### config.mk
export PLATFORM = ihp-sg13g2
export DESIGN_NAME = seven_seg_multi_display
export DESIGN_NICKNAME = d
export VERILOG_FILES = /design/src/rtl/seven_seg_multi_display.sv
export SDC_FILE = /design/constraint.sdc
export NUM_CORES = 1
export LEC_CHECK = 0
export ABC_AREA = 1
export BUFFER_PORTS_ARGS = -buffer_cell sg13g2_buf_2
export CAP_MARGIN = 20
export CORE_MARGIN = 24
export CORE_UTILIZATION = 25
export CTS_CLUSTER_SIZE = 7
export DETAILED_ROUTE_END_ITERATION = 8
export HOLD_SLACK_MARGIN = 0.15
export PLACE_DENSITY = 0.47
export SLEW_MARGIN = 20
export SYNTH_ARGS = -nofsm -noshare
export SYNTH_HDL_FRONTEND = slang
export SYNTH_SLANG_ARGS = --single-unit
### constraint.sdc
create_clock -name clk -period 2.1 [get_ports clk]
set_clock_uncertainty 0.1 [all_clocks]
set_input_delay 0.42 -clock clk [delete_from_list [all_inputs] [get_ports clk]]
set_output_delay 0.42 -clock clk [all_outputs]
set_load 0.02 [all_outputs]
### src/rtl/seven_seg_multi_display.sv
// Multi-digit active-low 7-segment driver: hex or decimal (sequential double-dabble) display
// with leading-zero blanking, overflow dashes and blink.
//   state | meaning
//   IDLE  | display stable, load accepted
//   CONV  | double-dabble in progress, one bit per cycle, load ignored
module seven_seg_multi_display #(
  parameter int NUM_DIGITS = 4,
  parameter int DATA_W     = 14,
  parameter int BLINK_DIV  = 25000000
) (
  input  logic                    clk,
  input  logic                    resetn,
  input  logic                    load,
  input  logic [DATA_W-1:0]       value,
  input  logic                    hex_mode,
  input  logic                    blank_lz,
  input  logic                    blink_en,
  output logic                    busy,
  output logic                    ovf,
  output logic [7*NUM_DIGITS-1:0] HEX
);

  localparam int DW      = 4 * NUM_DIGITS;
  // ceil(DATA_W*log10(2)) + 1 nibbles, using 0.302 as a safe upper bound for log10(2)
  localparam int BCD_MIN = (DATA_W * 302 + 999) / 1000 + 1;
  localparam int BCD_N   = (BCD_MIN > NUM_DIGITS) ? BCD_MIN : NUM_DIGITS;
  localparam int BW      = 4 * BCD_N;
  localparam int PW      = (DATA_W > DW) ? DATA_W : DW;
  localparam int CW      = $clog2(DATA_W + 1);
  localparam int BLW     = $clog2(BLINK_DIV);

  localparam logic [0:0] IDLE = 1'b0;
  localparam logic [0:0] CONV = 1'b1;

  localparam logic [6:0] SEG_BLANK = 7'b1111111;
  localparam logic [6:0] SEG_DASH  = 7'b0111111;

  logic [0:0]        state;
  logic [DATA_W-1:0] shreg;
  logic [BW-1:0]     bcd;
  logic [BW-1:0]     bcd_next;
  logic [CW-1:0]     cnt;
  logic [DW-1:0]     dig;
  logic              mode_hex;
  logic [PW-1:0]     val_pad;
  logic              ovf_dec;
  logic              ovf_hex;
  logic [BLW-1:0]    blink_cnt;
  logic              blink_ph;

  function automatic logic [6:0] seg7(input logic [3:0] n);
    case (n)
      4'h0:    seg7 = 7'b1000000;
      4'h1:    seg7 = 7'b1111001;
      4'h2:    seg7 = 7'b0100100;
      4'h3:    seg7 = 7'b0110000;
      4'h4:    seg7 = 7'b0011001;
      4'h5:    seg7 = 7'b0010010;
      4'h6:    seg7 = 7'b0000010;
      4'h7:    seg7 = 7'b1111000;
      4'h8:    seg7 = 7'b0000000;
      4'h9:    seg7 = 7'b0010000;
      4'hA:    seg7 = 7'b0001000;
      4'hB:    seg7 = 7'b0000011;
      4'hC:    seg7 = 7'b1000110;
      4'hD:    seg7 = 7'b0100001;
      4'hE:    seg7 = 7'b0000110;
      default: seg7 = 7'b0001110;
    endcase
  endfunction

  assign busy    = (state == CONV);
  assign val_pad = PW'(value);

  always_comb begin
    ovf_hex = 1'b0;
    for (int i = DW; i < PW; i++) ovf_hex = ovf_hex | val_pad[i];
  end

  // One double-dabble step: a nibble >= 5 gets +3, whose carry is exactly (nibble >= 5).
  always_comb begin : dabble
    logic       c;
    logic [3:0] nib;
    bcd_next = '0;
    nib      = '0;
    c        = shreg[DATA_W-1];
    for (int i = 0; i < BCD_N; i++) begin
      nib = bcd[4*i +: 4];
      bcd_next[4*i +: 4] = {(nib >= 4'd5) ? (nib[2:0] + 3'd3) : nib[2:0], c};
      c = (nib >= 4'd5);
    end
  end

  always_comb begin
    ovf_dec = 1'b0;
    for (int i = NUM_DIGITS; i < BCD_N; i++)
      if (bcd_next[4*i +: 4] != 4'd0) ovf_dec = 1'b1;
  end

  always_ff @(posedge clk or negedge resetn) begin
    if (!resetn) begin
      state    <= IDLE;
      shreg    <= '0;
      bcd      <= '0;
      cnt      <= '0;
      dig      <= '0;
      mode_hex <= 1'b0;
      ovf      <= 1'b0;
    end else begin
      case (state)
        IDLE: begin
          if (load) begin
            if (hex_mode) begin
              dig      <= val_pad[DW-1:0];
              ovf      <= ovf_hex;
              mode_hex <= 1'b1;
            end else begin
              shreg <= value;
              bcd   <= '0;
              cnt   <= CW'(DATA_W);
              state <= CONV;
            end
          end
        end
        CONV: begin
          shreg <= shreg << 1;
          bcd   <= bcd_next;
          cnt   <= cnt - CW'(1);
          if (cnt == CW'(1)) begin
            dig      <= bcd_next[DW-1:0];
            ovf      <= ovf_dec;
            mode_hex <= 1'b0;
            state    <= IDLE;
          end
        end
        default: state <= IDLE;
      endcase
    end
  end

  always_ff @(posedge clk or negedge resetn) begin
    if (!resetn) begin
      blink_cnt <= '0;
      blink_ph  <= 1'b0;
    end else if (blink_cnt == BLW'(BLINK_DIV - 1)) begin
      blink_cnt <= '0;
      blink_ph  <= ~blink_ph;
    end else begin
      blink_cnt <= blink_cnt + BLW'(1);
    end
  end

  // Scan from the top digit down; run stays high while every digit so far is zero.
  always_comb begin : render
    logic       run;
    logic [3:0] nib;
    logic [6:0] seg;
    HEX = '0;
    run = 1'b1;
    nib = '0;
    seg = SEG_BLANK;
    for (int i = NUM_DIGITS - 1; i >= 0; i--) begin
      nib = dig[4*i +: 4];
      run = run & (nib == 4'd0);
      if (blink_en && blink_ph)          seg = SEG_BLANK;
      else if (ovf && !mode_hex)         seg = SEG_DASH;
      else if (blank_lz && run && i != 0) seg = SEG_BLANK;
      else                               seg = seg7(nib);
      HEX[7*i +: 7] = seg;
    end
  end

endmodule

After elaboration in Yosys (flattened, before gate mapping)
Memory sizes are Yosys's and may differ from the RTL's.
Cells that the tools add are included.

storage, ports and cells
  bits in registers = 87
  ROM bits = 448
  bits of input ports = 20
  logic and storage cells = 95
  memories kept = 4

memories
  name              words  bits a word  read ports  clocked after memory_dff  wr ports  line  source
  (name not given)  16     7            1           0                         0         52    case (n)
  (name not given)  16     7            1           0                         0         52
  (name not given)  16     7            1           0                         0         52
  (name not given)  16     7            1           0                         0         52

cells by class
  $add $sub $neg = 8
  order comparisons = 6
  equal/unequal tests = 6
  muxes and demuxes = 45
  bitwise operators = 4
  reductions and logical operators = 13

operators by type and width
  cell                                                  count
  two-way mux 7 bit                                     11
  two-way mux 16 bit                                    3
  two-way mux 24 bit                                    2
  case mux 24 bit (2 select lines)                      1
  case mux 16 bit (2 select lines)                      1
  two-way mux 14 bit                                    2
  case mux 14 bit (2 select lines)                      1
  adder 25 x 1 -> 25 bit (second input constant)        1
  equality test 25 bit (second input constant)          1
  two-way mux 25 bit                                    1
  >= comparator 4 x 3 -> 1 bit (second input constant)  6
  adder 3 x 2 -> 3 bit (second input constant)          6
  two-way mux 3 bit                                     6
  logical NOT 4 bit                                     3
  two-way mux 1 bit                                     11
  two-way mux 4 bit                                     2
  case mux 4 bit (2 select lines)                       1
  nonzero test 4 bit                                    2
  inequality test 2 bit (second input constant)         3
  case mux 1 bit (2 select lines)                       3
  logical AND 1 bit                                     5
  equality test 4 x 1 -> 1 bit (second input constant)  1
  subtractor 4 x 1 -> 4 bit (second input constant)     1
  AND reduction 3 bit                                   1
  5 further kinds                                       7

Longest topological paths before layout
Gate-level depths: netlist (run 1).

  depth after elaboration = 7
  gate-level depth with buffers = 11

Worst setup path after synthesis (run 1)
No wires, ideal clock.

  path type = input-to-output
  start point = input port blink_en
  end point = output port HEX[17]
  data arrival time = 1.150 ns
  path slack = 0.430 ns
  stages = 8
  buffers on the path = 0
  path through = nand2_1 inv_1 nor2_1 inv_1 nor2_1 inv_1 a21oi_1 nand3_1

on the way
  longest elaborated chain between the ends = 2

RTL lines
  item               line  source
  start, declared    17    input logic blink_en,
  logical AND 1 bit  165   if (blink_en && blink_ph) seg = SEG_BLANK;
  two-way mux 7 bit  165
  end, declared      20    output logic [7*NUM_DIGITS-1:0] HEX

Every way passes these cells.

Final worst setup path (run 1)
  start point = register dig[13]
  end point = output port HEX[7]

on the way
  longest elaborated chain between the ends = 7

RTL lines
  item                     line  source
  start, declared          43    logic [DW-1:0] dig;
  start signal, assigned   114   dig <= val_pad[DW-1:0];
  start signal, assigned   130   dig <= bcd_next[DW-1:0];
  logical NOT 4 bit        164   run = run & (nib == 4'd0);
  AND 1 bit (2 in series)  164
  logical AND 1 bit        167   else if (blank_lz && run && i != 0) seg = SEG_BLANK;
  two-way mux 7 bit        167
  two-way mux 7 bit        166   else if (ovf && !mode_hex) seg = SEG_DASH;
  two-way mux 7 bit        165

Every way passes these cells.

==> reports/metrics.yaml, run 1 <==
outcome:
  outcome: "finished with violations"
  violations: "fanout limit"
timing:
  slew_headroom_pct: 82.41
  finalSetupViolCount: 0
  fin_hold_ws_ns: 0.1796
  finalCriticalPeriod_ns: 1.947
  fin_ws_ns: 0.1529
  finalMaxSlewViolations: 0
  rsz0062_at_grt: "false"
  hold_viol_final: 0
  fanout_violations: 1
  final.setup.tns_ns: 0
  max_freq_mhz: 513.6
  period_share_pct: 92.72
  tightest_slew_ns: 0.4410
setup_path:
  cp_top_family: "simple AND/OR/NAND/NOR gates"
  required_ns: 1.58
  worst-path-max-fanout: 4
  crit_slowest_cell: "nor4_2"
  crit_path_max_incr_delay_ns: 0.22
  critPathKind: "flip-flop to output port"
  critPathBufInv: 2
  cp_cell_sequence: "nor2_2 > nand4_1 > nor4_2 > nand4_1 > nand2_2 > inv_2 > nand4_1 > buf_2"
  arrival_ns: 1.43
  cp_common_cell: "nand4_1"
  end_kind: "output port"
  start_kind: "flip-flop"
yosys:
  ys.flop_type: "dfrbpq_1"
  netlist_instances: 617
  syn_area_per_cell_um2: 14.06
  synth-seq-area-share_pct: 49.13
  ys_seq_elements: 87
  synth.distinct_cells: 24
  synth_nets: 637
  syn-cell-area_um2: 8675
  synth_warnings: 1
clock_network:
  cts.sinks: 87
  clk_pin_slew_worst_paths_ns: 0.03
  cts_root_buffer: "buf_8"
  cts_hold_buf: 0
  clock_path_buffers: 2
  cts_tree: "built"
  clock_latency_ns: 0.30
  h-tree-depth: 4
  numCtsBuffers: 17
global_route:
  grt-ovfl-total: 0
  antenna_found_initial: 0
  grt_pass1_vias: 4479
  grt_start_max_net_pins: 17
  grt_usage_pct: 4.360
  grt_pass1_wl_mm: 28.14
placed_design:
  io_buffers: 49
  placed_cell_area_um2: 9237
  globalplace.congestion: 0.4925
  post-dp-hpwl_mm: 14.00
  detailedPlace.worstSlack_ns: 0.1805
routing:
  post_drt_wl_per_cell_um: 24.57
  avgViaCountPerCell: 6.071
  via_count: 4353
  drtIter0Drc: 162
  finalWirelength_mm: 17.62
  first_pass_iters: 4
  drc: 0
  drt.antenna.violating_nets: 0
job:
  cap_violations: 0
hold_path:
  hp-class: "flip-flop to flip-flop"
finish:
  fillCellCount: 2293
  syn2layout_area_growth_pct: 16.92
  diodes: 0
  nNetsFinal: 730
  drive_above_1_share_pct: 11.72
  final_area_um2: 10140
die:
  placementRows: 48
  die_area_um2: 54880
  core_area_um2: 33790
  die_w_um: 234.3
  io_pins: 50
  die_h_um: 234.3
  taps: 0
  start_util_pct: 25.67
pwr:
  peakVddDrop_mv: 13.66
  power.leakage_nw: 1525
  powerDensity_nw_per_um2: 737.2
-- through the flow --
| step | power (W) | util [%] | instances |
|---|---|---|---|
| finish | 0.007477 | 30.01 | 717 |
| global route | 0.007958 | 30.01 | 717 |
| CTS | 0.007501 | 29.73 | 708 |
| detailed placement | 0.005790 | 27.34 | 682 |
| global placement | 0.005731 | 27.34 | 682 |
| floorplan | 0.004921 | - | 617 |
-- layout by cell type, fill, tap and decap left out, types with 2 or more instances in the layout --
| cell type | synthesis | layout |
|---|---|---|
| buf_16 | 0 | 16 |
| inv_2 | 0 | 2 |
| a21o_1 | 11 | 11 |
| xor2_1 | 2 | 2 |
| buf_2 | 0 | 51 |
| nor4_1 | 6 | 5 |
| nand3_1 | 44 | 44 |
| nand4_1 | 17 | 17 |
| dfrbpq_1 | 87 | 83 |
| a22oi_1 | 11 | 11 |
| nor2_1 | 47 | 46 |
| buf_1 | 28 | 51 |
| a221oi_1 | 2 | 2 |
| nor4_2 | 1 | 2 |
| nand3b_1 | 6 | 6 |
| a21oi_1 | 35 | 34 |
| nand2b_1 | 7 | 7 |
| xnor2_1 | 15 | 15 |
| inv_1 | 86 | 92 |
| o21ai_1 | 68 | 68 |
| dfrbpq_2 | 0 | 4 |
| nand2_1 | 114 | 113 |
| nor3_2 | 2 | 2 |
| and2_1 | 6 | 6 |
| nor3_1 | 16 | 16 |
| nand2_2 | 1 | 2 |
| nor2b_1 | 4 | 4 |
-- cell usage after synthesis, types with 6 or more instances --
master    number  area [um2]
nand2_1      114       827.4
dfrbpq_1      87        4262
inv_1         86       468.1
o21ai_1       68       616.9
nor2_1        47       341.1
nand3_1       44       399.2
a21oi_1       35       317.5
buf_1         28       203.2
nand4_1       17       185.1
nor3_1        16       145.2
xnor2_1       15       217.7
a21o_1        11       139.7
a22oi_1       11       119.3
nand2b_1       7       63.50
and2_1         6       54.43
nand3b_1       6       76.20
nor4_1         6       65.32
-- worst paths after layout --
kind	slack [ns]	end	startpoint	cells past startpoint
min	0.18	blink_ph$_DFFE_PN0P_	blink_ph$_DFFE_PN0P_	1
max in group asynchronous	1.12	bcd[4]$_DFFE_PN0P_	resetn	3
min reg2reg	0.18	blink_ph$_DFFE_PN0P_	blink_ph$_DFFE_PN0P_	1
min in group asynchronous	0.27	dig[14]$_DFFE_PN0P_	resetn	1
max	0.15	HEX[7]	dig[13]$_DFFE_PN0P_	8
max reg2reg	0.26	blink_cnt[24]$_DFF_PN0_	blink_cnt[0]$_DFF_PN0_	10
-- per-layer routing --
metal	GRT usage [%]	vias up	routed length [um]	part of all wire (%)
Metal1	-	2299	-	-
Metal2	11.06	1990	9687	55
Metal3	6.829	62	7741	44
Metal4	0	2	181	1.0
Metal5	0	-	5	0.028
-- state kept, by name, summed over array words and instances, names as in the netlist --
name,flops
blink_cnt,25
blink_ph,1
shreg,14
bcd,24
ovf,1
busy,1
cnt,4
mode_hex,1
dig,16
-- area by class of cell --
| type | instances | area, um2 | share of cell area, % |
|---|---|---|---|
| sequential | 87 | 4269 | 42.09 |
| inverter | 86 | 477.2 | 4.705 |
| multi-input combinational | 416 | 3765 | 37.12 |
| clock inverter | 9 | 48.99 | 0.4830 |
| timing repair buffer | 102 | 832.8 | 8.211 |
| clock buffer | 17 | 749.3 | 7.388 |
-- report_power, final --
group | total [W] | internal (W) | switching [W]
sequential | 0.00328 | 0.00302 | 0.000262
combinational | 0.00251 | 0.000927 | 0.00158
clock | 0.00168 | 0.00115 | 0.000532
-- kinds of logic after synthesis --
kind of cell           share of synthesized area [%]
AO/OA/AOI/OAI                                  14.09
buffers and inverters                          7.739
AND/OR/NAND/NOR                                26.19
XOR/XNOR                                       2.845
flip-flops                                     49.13
-- what timing repair did --
action,in CTS,in global routing
setup buffers,0,9
setup endpoints to repair,6,11
resized for setup,1,11
pin swaps,0,5
No activity file was read; power rests on OpenSTA's default activity.
==> run 2, diff against run 1 <==
RECOVER_POWER = 50   (was not set)
==> run 2 against run 1 <==
  * The run still ends with fanout limit unresolved
  * Critical path depth did not move
  * Total power about the same
  * Register-to-register slack is essentially flat
  * Final cell count unchanged
  * Utilization hardly changed
  * Worst hold slack about the same
==> reports/metrics.yaml, run 2 (synthesis gave the netlist of run 1 again) <==
outcome:
  outcome: "finished with violations"  # unchanged
  violations: "fanout limit"  # unchanged
finish:
  top_register: "blink_cnt"  # unchanged
  instances_no_fill: 717  # unchanged
  postLayoutCoreUtil_pct: 30.00  # was 30.01%
  drive_above_1_share_pct: 11.30  # was 11.72%
  diodes: 0  # unchanged
  final_common_cell: "nand2_1"  # unchanged
  nNetsFinal: 730  # unchanged
  layout_common_cells: "nand2_1 (113), inv_1 (92), dfrbpq_1 (83), o21ai_1 (68), buf_1 (54)"  # was nand2_1 (113), inv_1 (92), dfrbpq_1 (83), o21ai_1 (68)
  largest_register_ffs: 25  # unchanged
  reg_top3: "blink_cnt: 25 flops, bcd: 24 flops, dig: 16 flops"  # unchanged
  syn2layout_area_growth_pct: 16.86  # was 16.92%
setup_path:
  crit_path_max_incr_delay_ns: 0.22  # about the same
  required_ns: 1.58  # about the same
  cp_common_cell: "nand4_1"  # unchanged
  path_depth: 8  # unchanged
  start_kind: "flip-flop"  # unchanged
  critPathKind: "flip-flop to output port"  # unchanged
  cp_top_family: "simple AND/OR/NAND/NOR gates"  # unchanged
  cp_cell_sequence: "nor2_2 > nand4_1 > nor4_2 > nand4_1 > nand2_2 > inv_2 > nand4_1 > buf_2"  # unchanged
  arrival_ns: 1.43  # about the same
  worst-path-max-fanout: 4  # unchanged
  end_kind: "output port"  # unchanged
  critPathBufInv: 2  # unchanged
  rr_worst_depth: 10  # unchanged
  crit_slowest_cell: "nor4_2"  # unchanged
die:
  die_w_um: 234.3  # unchanged
  die_h_um: 234.3  # unchanged
  die_area_um2: 54880  # unchanged
  placementRows: 48  # unchanged
  start_util_pct: 25.67  # unchanged
  core_area_um2: 33790  # unchanged
  taps: 0  # unchanged
  io_pins: 50  # unchanged
routing:
  drtIter0Drc: 174  # was 162
  drt.antenna.violating_nets: 0  # unchanged
  first_pass_iters: 4  # unchanged
  finalWirelength_mm: 17.61  # was 17.62 mm
  avgViaCountPerCell: 6.068  # was 6.071
  via_count: 4351  # was 4353
  post_drt_wl_per_cell_um: 24.56  # was 24.57 um
  drc: 0  # unchanged
pwr:
  fin_total_pwr_w: 0.007475  # was 0.007477 W
  p_clk_share_pct: 22.5  # about the same
  power_frac_comb_pct: 33.6  # about the same
  power.leakage_nw: 1525  # about the same
  seqPwrFrac_pct: 43.9  # about the same
  powerDensity_nw_per_um2: 737.4  # was 737.2 nW/um2
  switchingPower_w: 0.002378  # about the same
  netSwitchingFraction_pct: 31.82  # was 31.81%
  internal_power_w: 0.005095  # was 0.005097 W
  peakVddDrop_mv: 13.66  # about the same
placed_design:
  post-dp-hpwl_mm: 14.00  # unchanged
  io_buffers: 49  # unchanged
  place_inst: 682  # unchanged
  globalplace.congestion: 0.4925  # unchanged
global_route:
  grt_start_max_net_pins: 17  # unchanged
  grt-ovfl-total: 0  # unchanged
  grt.metal3_usage_pct: 6.829  # unchanged
  grt_pass1_vias: 4479  # unchanged
  grt_pass1_wl_mm: 28.14  # unchanged
  gr-usage-metal2_pct: 11.06  # unchanged
  antenna_found_initial: 0  # unchanged
  top_usage_layer: "Metal2"  # unchanged
  grtUsagemetal4_pct: 0  # unchanged
  grt_usage_pct: 4.360  # unchanged
timing:
  finalCriticalPeriod_ns: 1.945  # was 1.947 ns
  slew_headroom_pct: 82.43  # was 82.41%
  final.setup.tns_ns: 0  # unchanged
  max_freq_mhz: 514.1  # was 513.6 MHz
  period_share_pct: 92.62  # was 92.72%
  hold_viol_final: 0  # unchanged
  tightest_slew_ns: 0.4406  # was 0.4410 ns
  finalMaxSlewViolations: 0  # unchanged
  rsz0062_at_grt: "false"  # unchanged
  finalSetupViolCount: 0  # unchanged
  fanout_violations: 1  # unchanged
hold_path:
  min_path_cells: 1  # unchanged
  hp-class: "flip-flop to flip-flop"  # unchanged
clock_network:
  cts.sinks: 87  # unchanged
  numCtsBuffers: 17  # unchanged
  clk_pin_slew_worst_paths_ns: 0.03  # about the same
  cts_tree: "built"  # unchanged
  h-tree-depth: 4  # unchanged
  cts_root_buffer: "buf_8"  # unchanged
  clock_path_buffers: 2  # unchanged
  cts_hold_buf: 0  # unchanged
  clock_latency_ns: 0.30  # about the same
job:
  cap_violations: 0  # unchanged
==> run 2: worst paths after layout <==
kind                                        startpoint                       to  slack, ns
worst min register to register    blink_ph$_DFFE_PN0P_     blink_ph$_DFFE_PN0P_       0.18
max in group asynchronous                       resetn    shreg[10]$_DFFE_PN0P_       1.00
worst min-delay path              blink_ph$_DFFE_PN0P_     blink_ph$_DFFE_PN0P_       0.18
min in group asynchronous                       resetn      dig[14]$_DFFE_PN0P_       0.35
worst max register to register  blink_cnt[0]$_DFF_PN0_  blink_cnt[24]$_DFF_PN0_       0.26
worst max-delay path               dig[13]$_DFFE_PN0P_                   HEX[7]       0.15
==> run 2: final cells by class <==
cell class / instances / area (um2)
Clock buffer: 17 / 749.3
Clock inverter: 9 / 48.99
Fill cell: 2293 / 23650
Inverter: 86 / 477.2
Multi-Input combinational cell: 416 / 3765
Sequential cell: 87 / 4269
Timing Repair Buffer: 102 / 827.4
==> run 2: layer usage <==
metal | wire length, um | vias to the layer above
Metal5 | 0 | -
Metal4 | 217 | 0
Metal3 | 7779 | 69
Metal2 | 9612 | 1983
Metal1 | - | 2299
==> run 2: worst reg2reg max path, stage delays in order (launching register included) <==
cell      delay, ns
dfrbpq_1       0.21
nand2_2        0.09
nor3_2         0.15
nand4_1        0.23
nor3_2         0.19
nand4_1        0.19
nor4_2         0.18
buf_2          0.13
buf_1          0.08
nand4_1        0.08
nor2b_1        0.10
==> run 2: stage by stage <==
step | cell area, um2 | hold WS (ns) | setup WS (ns)
6_report | 10140 | 0.1794 | 0.1549
5_1_grt | 10140 | 0.1907 | 0.003655
4_1_cts | 10050 | 0.1816 | 0.06091
3_5_place_dp | 9237 | 0.1729 | 0.1805
3_3_place_gp | 9237 | 0.1713 | 0.2089
2_1_floorplan | 8675 | 0.1580 | 0.4297
==> run 2: what timing repair did <==
item / in CTS / in global routing
setup buffers: 0 / 9
pin swaps: 0 / 5
endpoints found under the setup margin: 6 / 11
resized for setup: 1 / 11
==> run 2: power groups by stage <==
stage	Clock [W]	Sequential [W]	Combinational, W
finish	0.00168	0.00328	0.00251
global route	0.00178	0.00333	0.00284
CTS	0.00171	0.00327	0.00252
detailed placement	0	0.00329	0.00250
global placement	0	0.00328	0.00245
floorplan	0	0.00317	0.00175
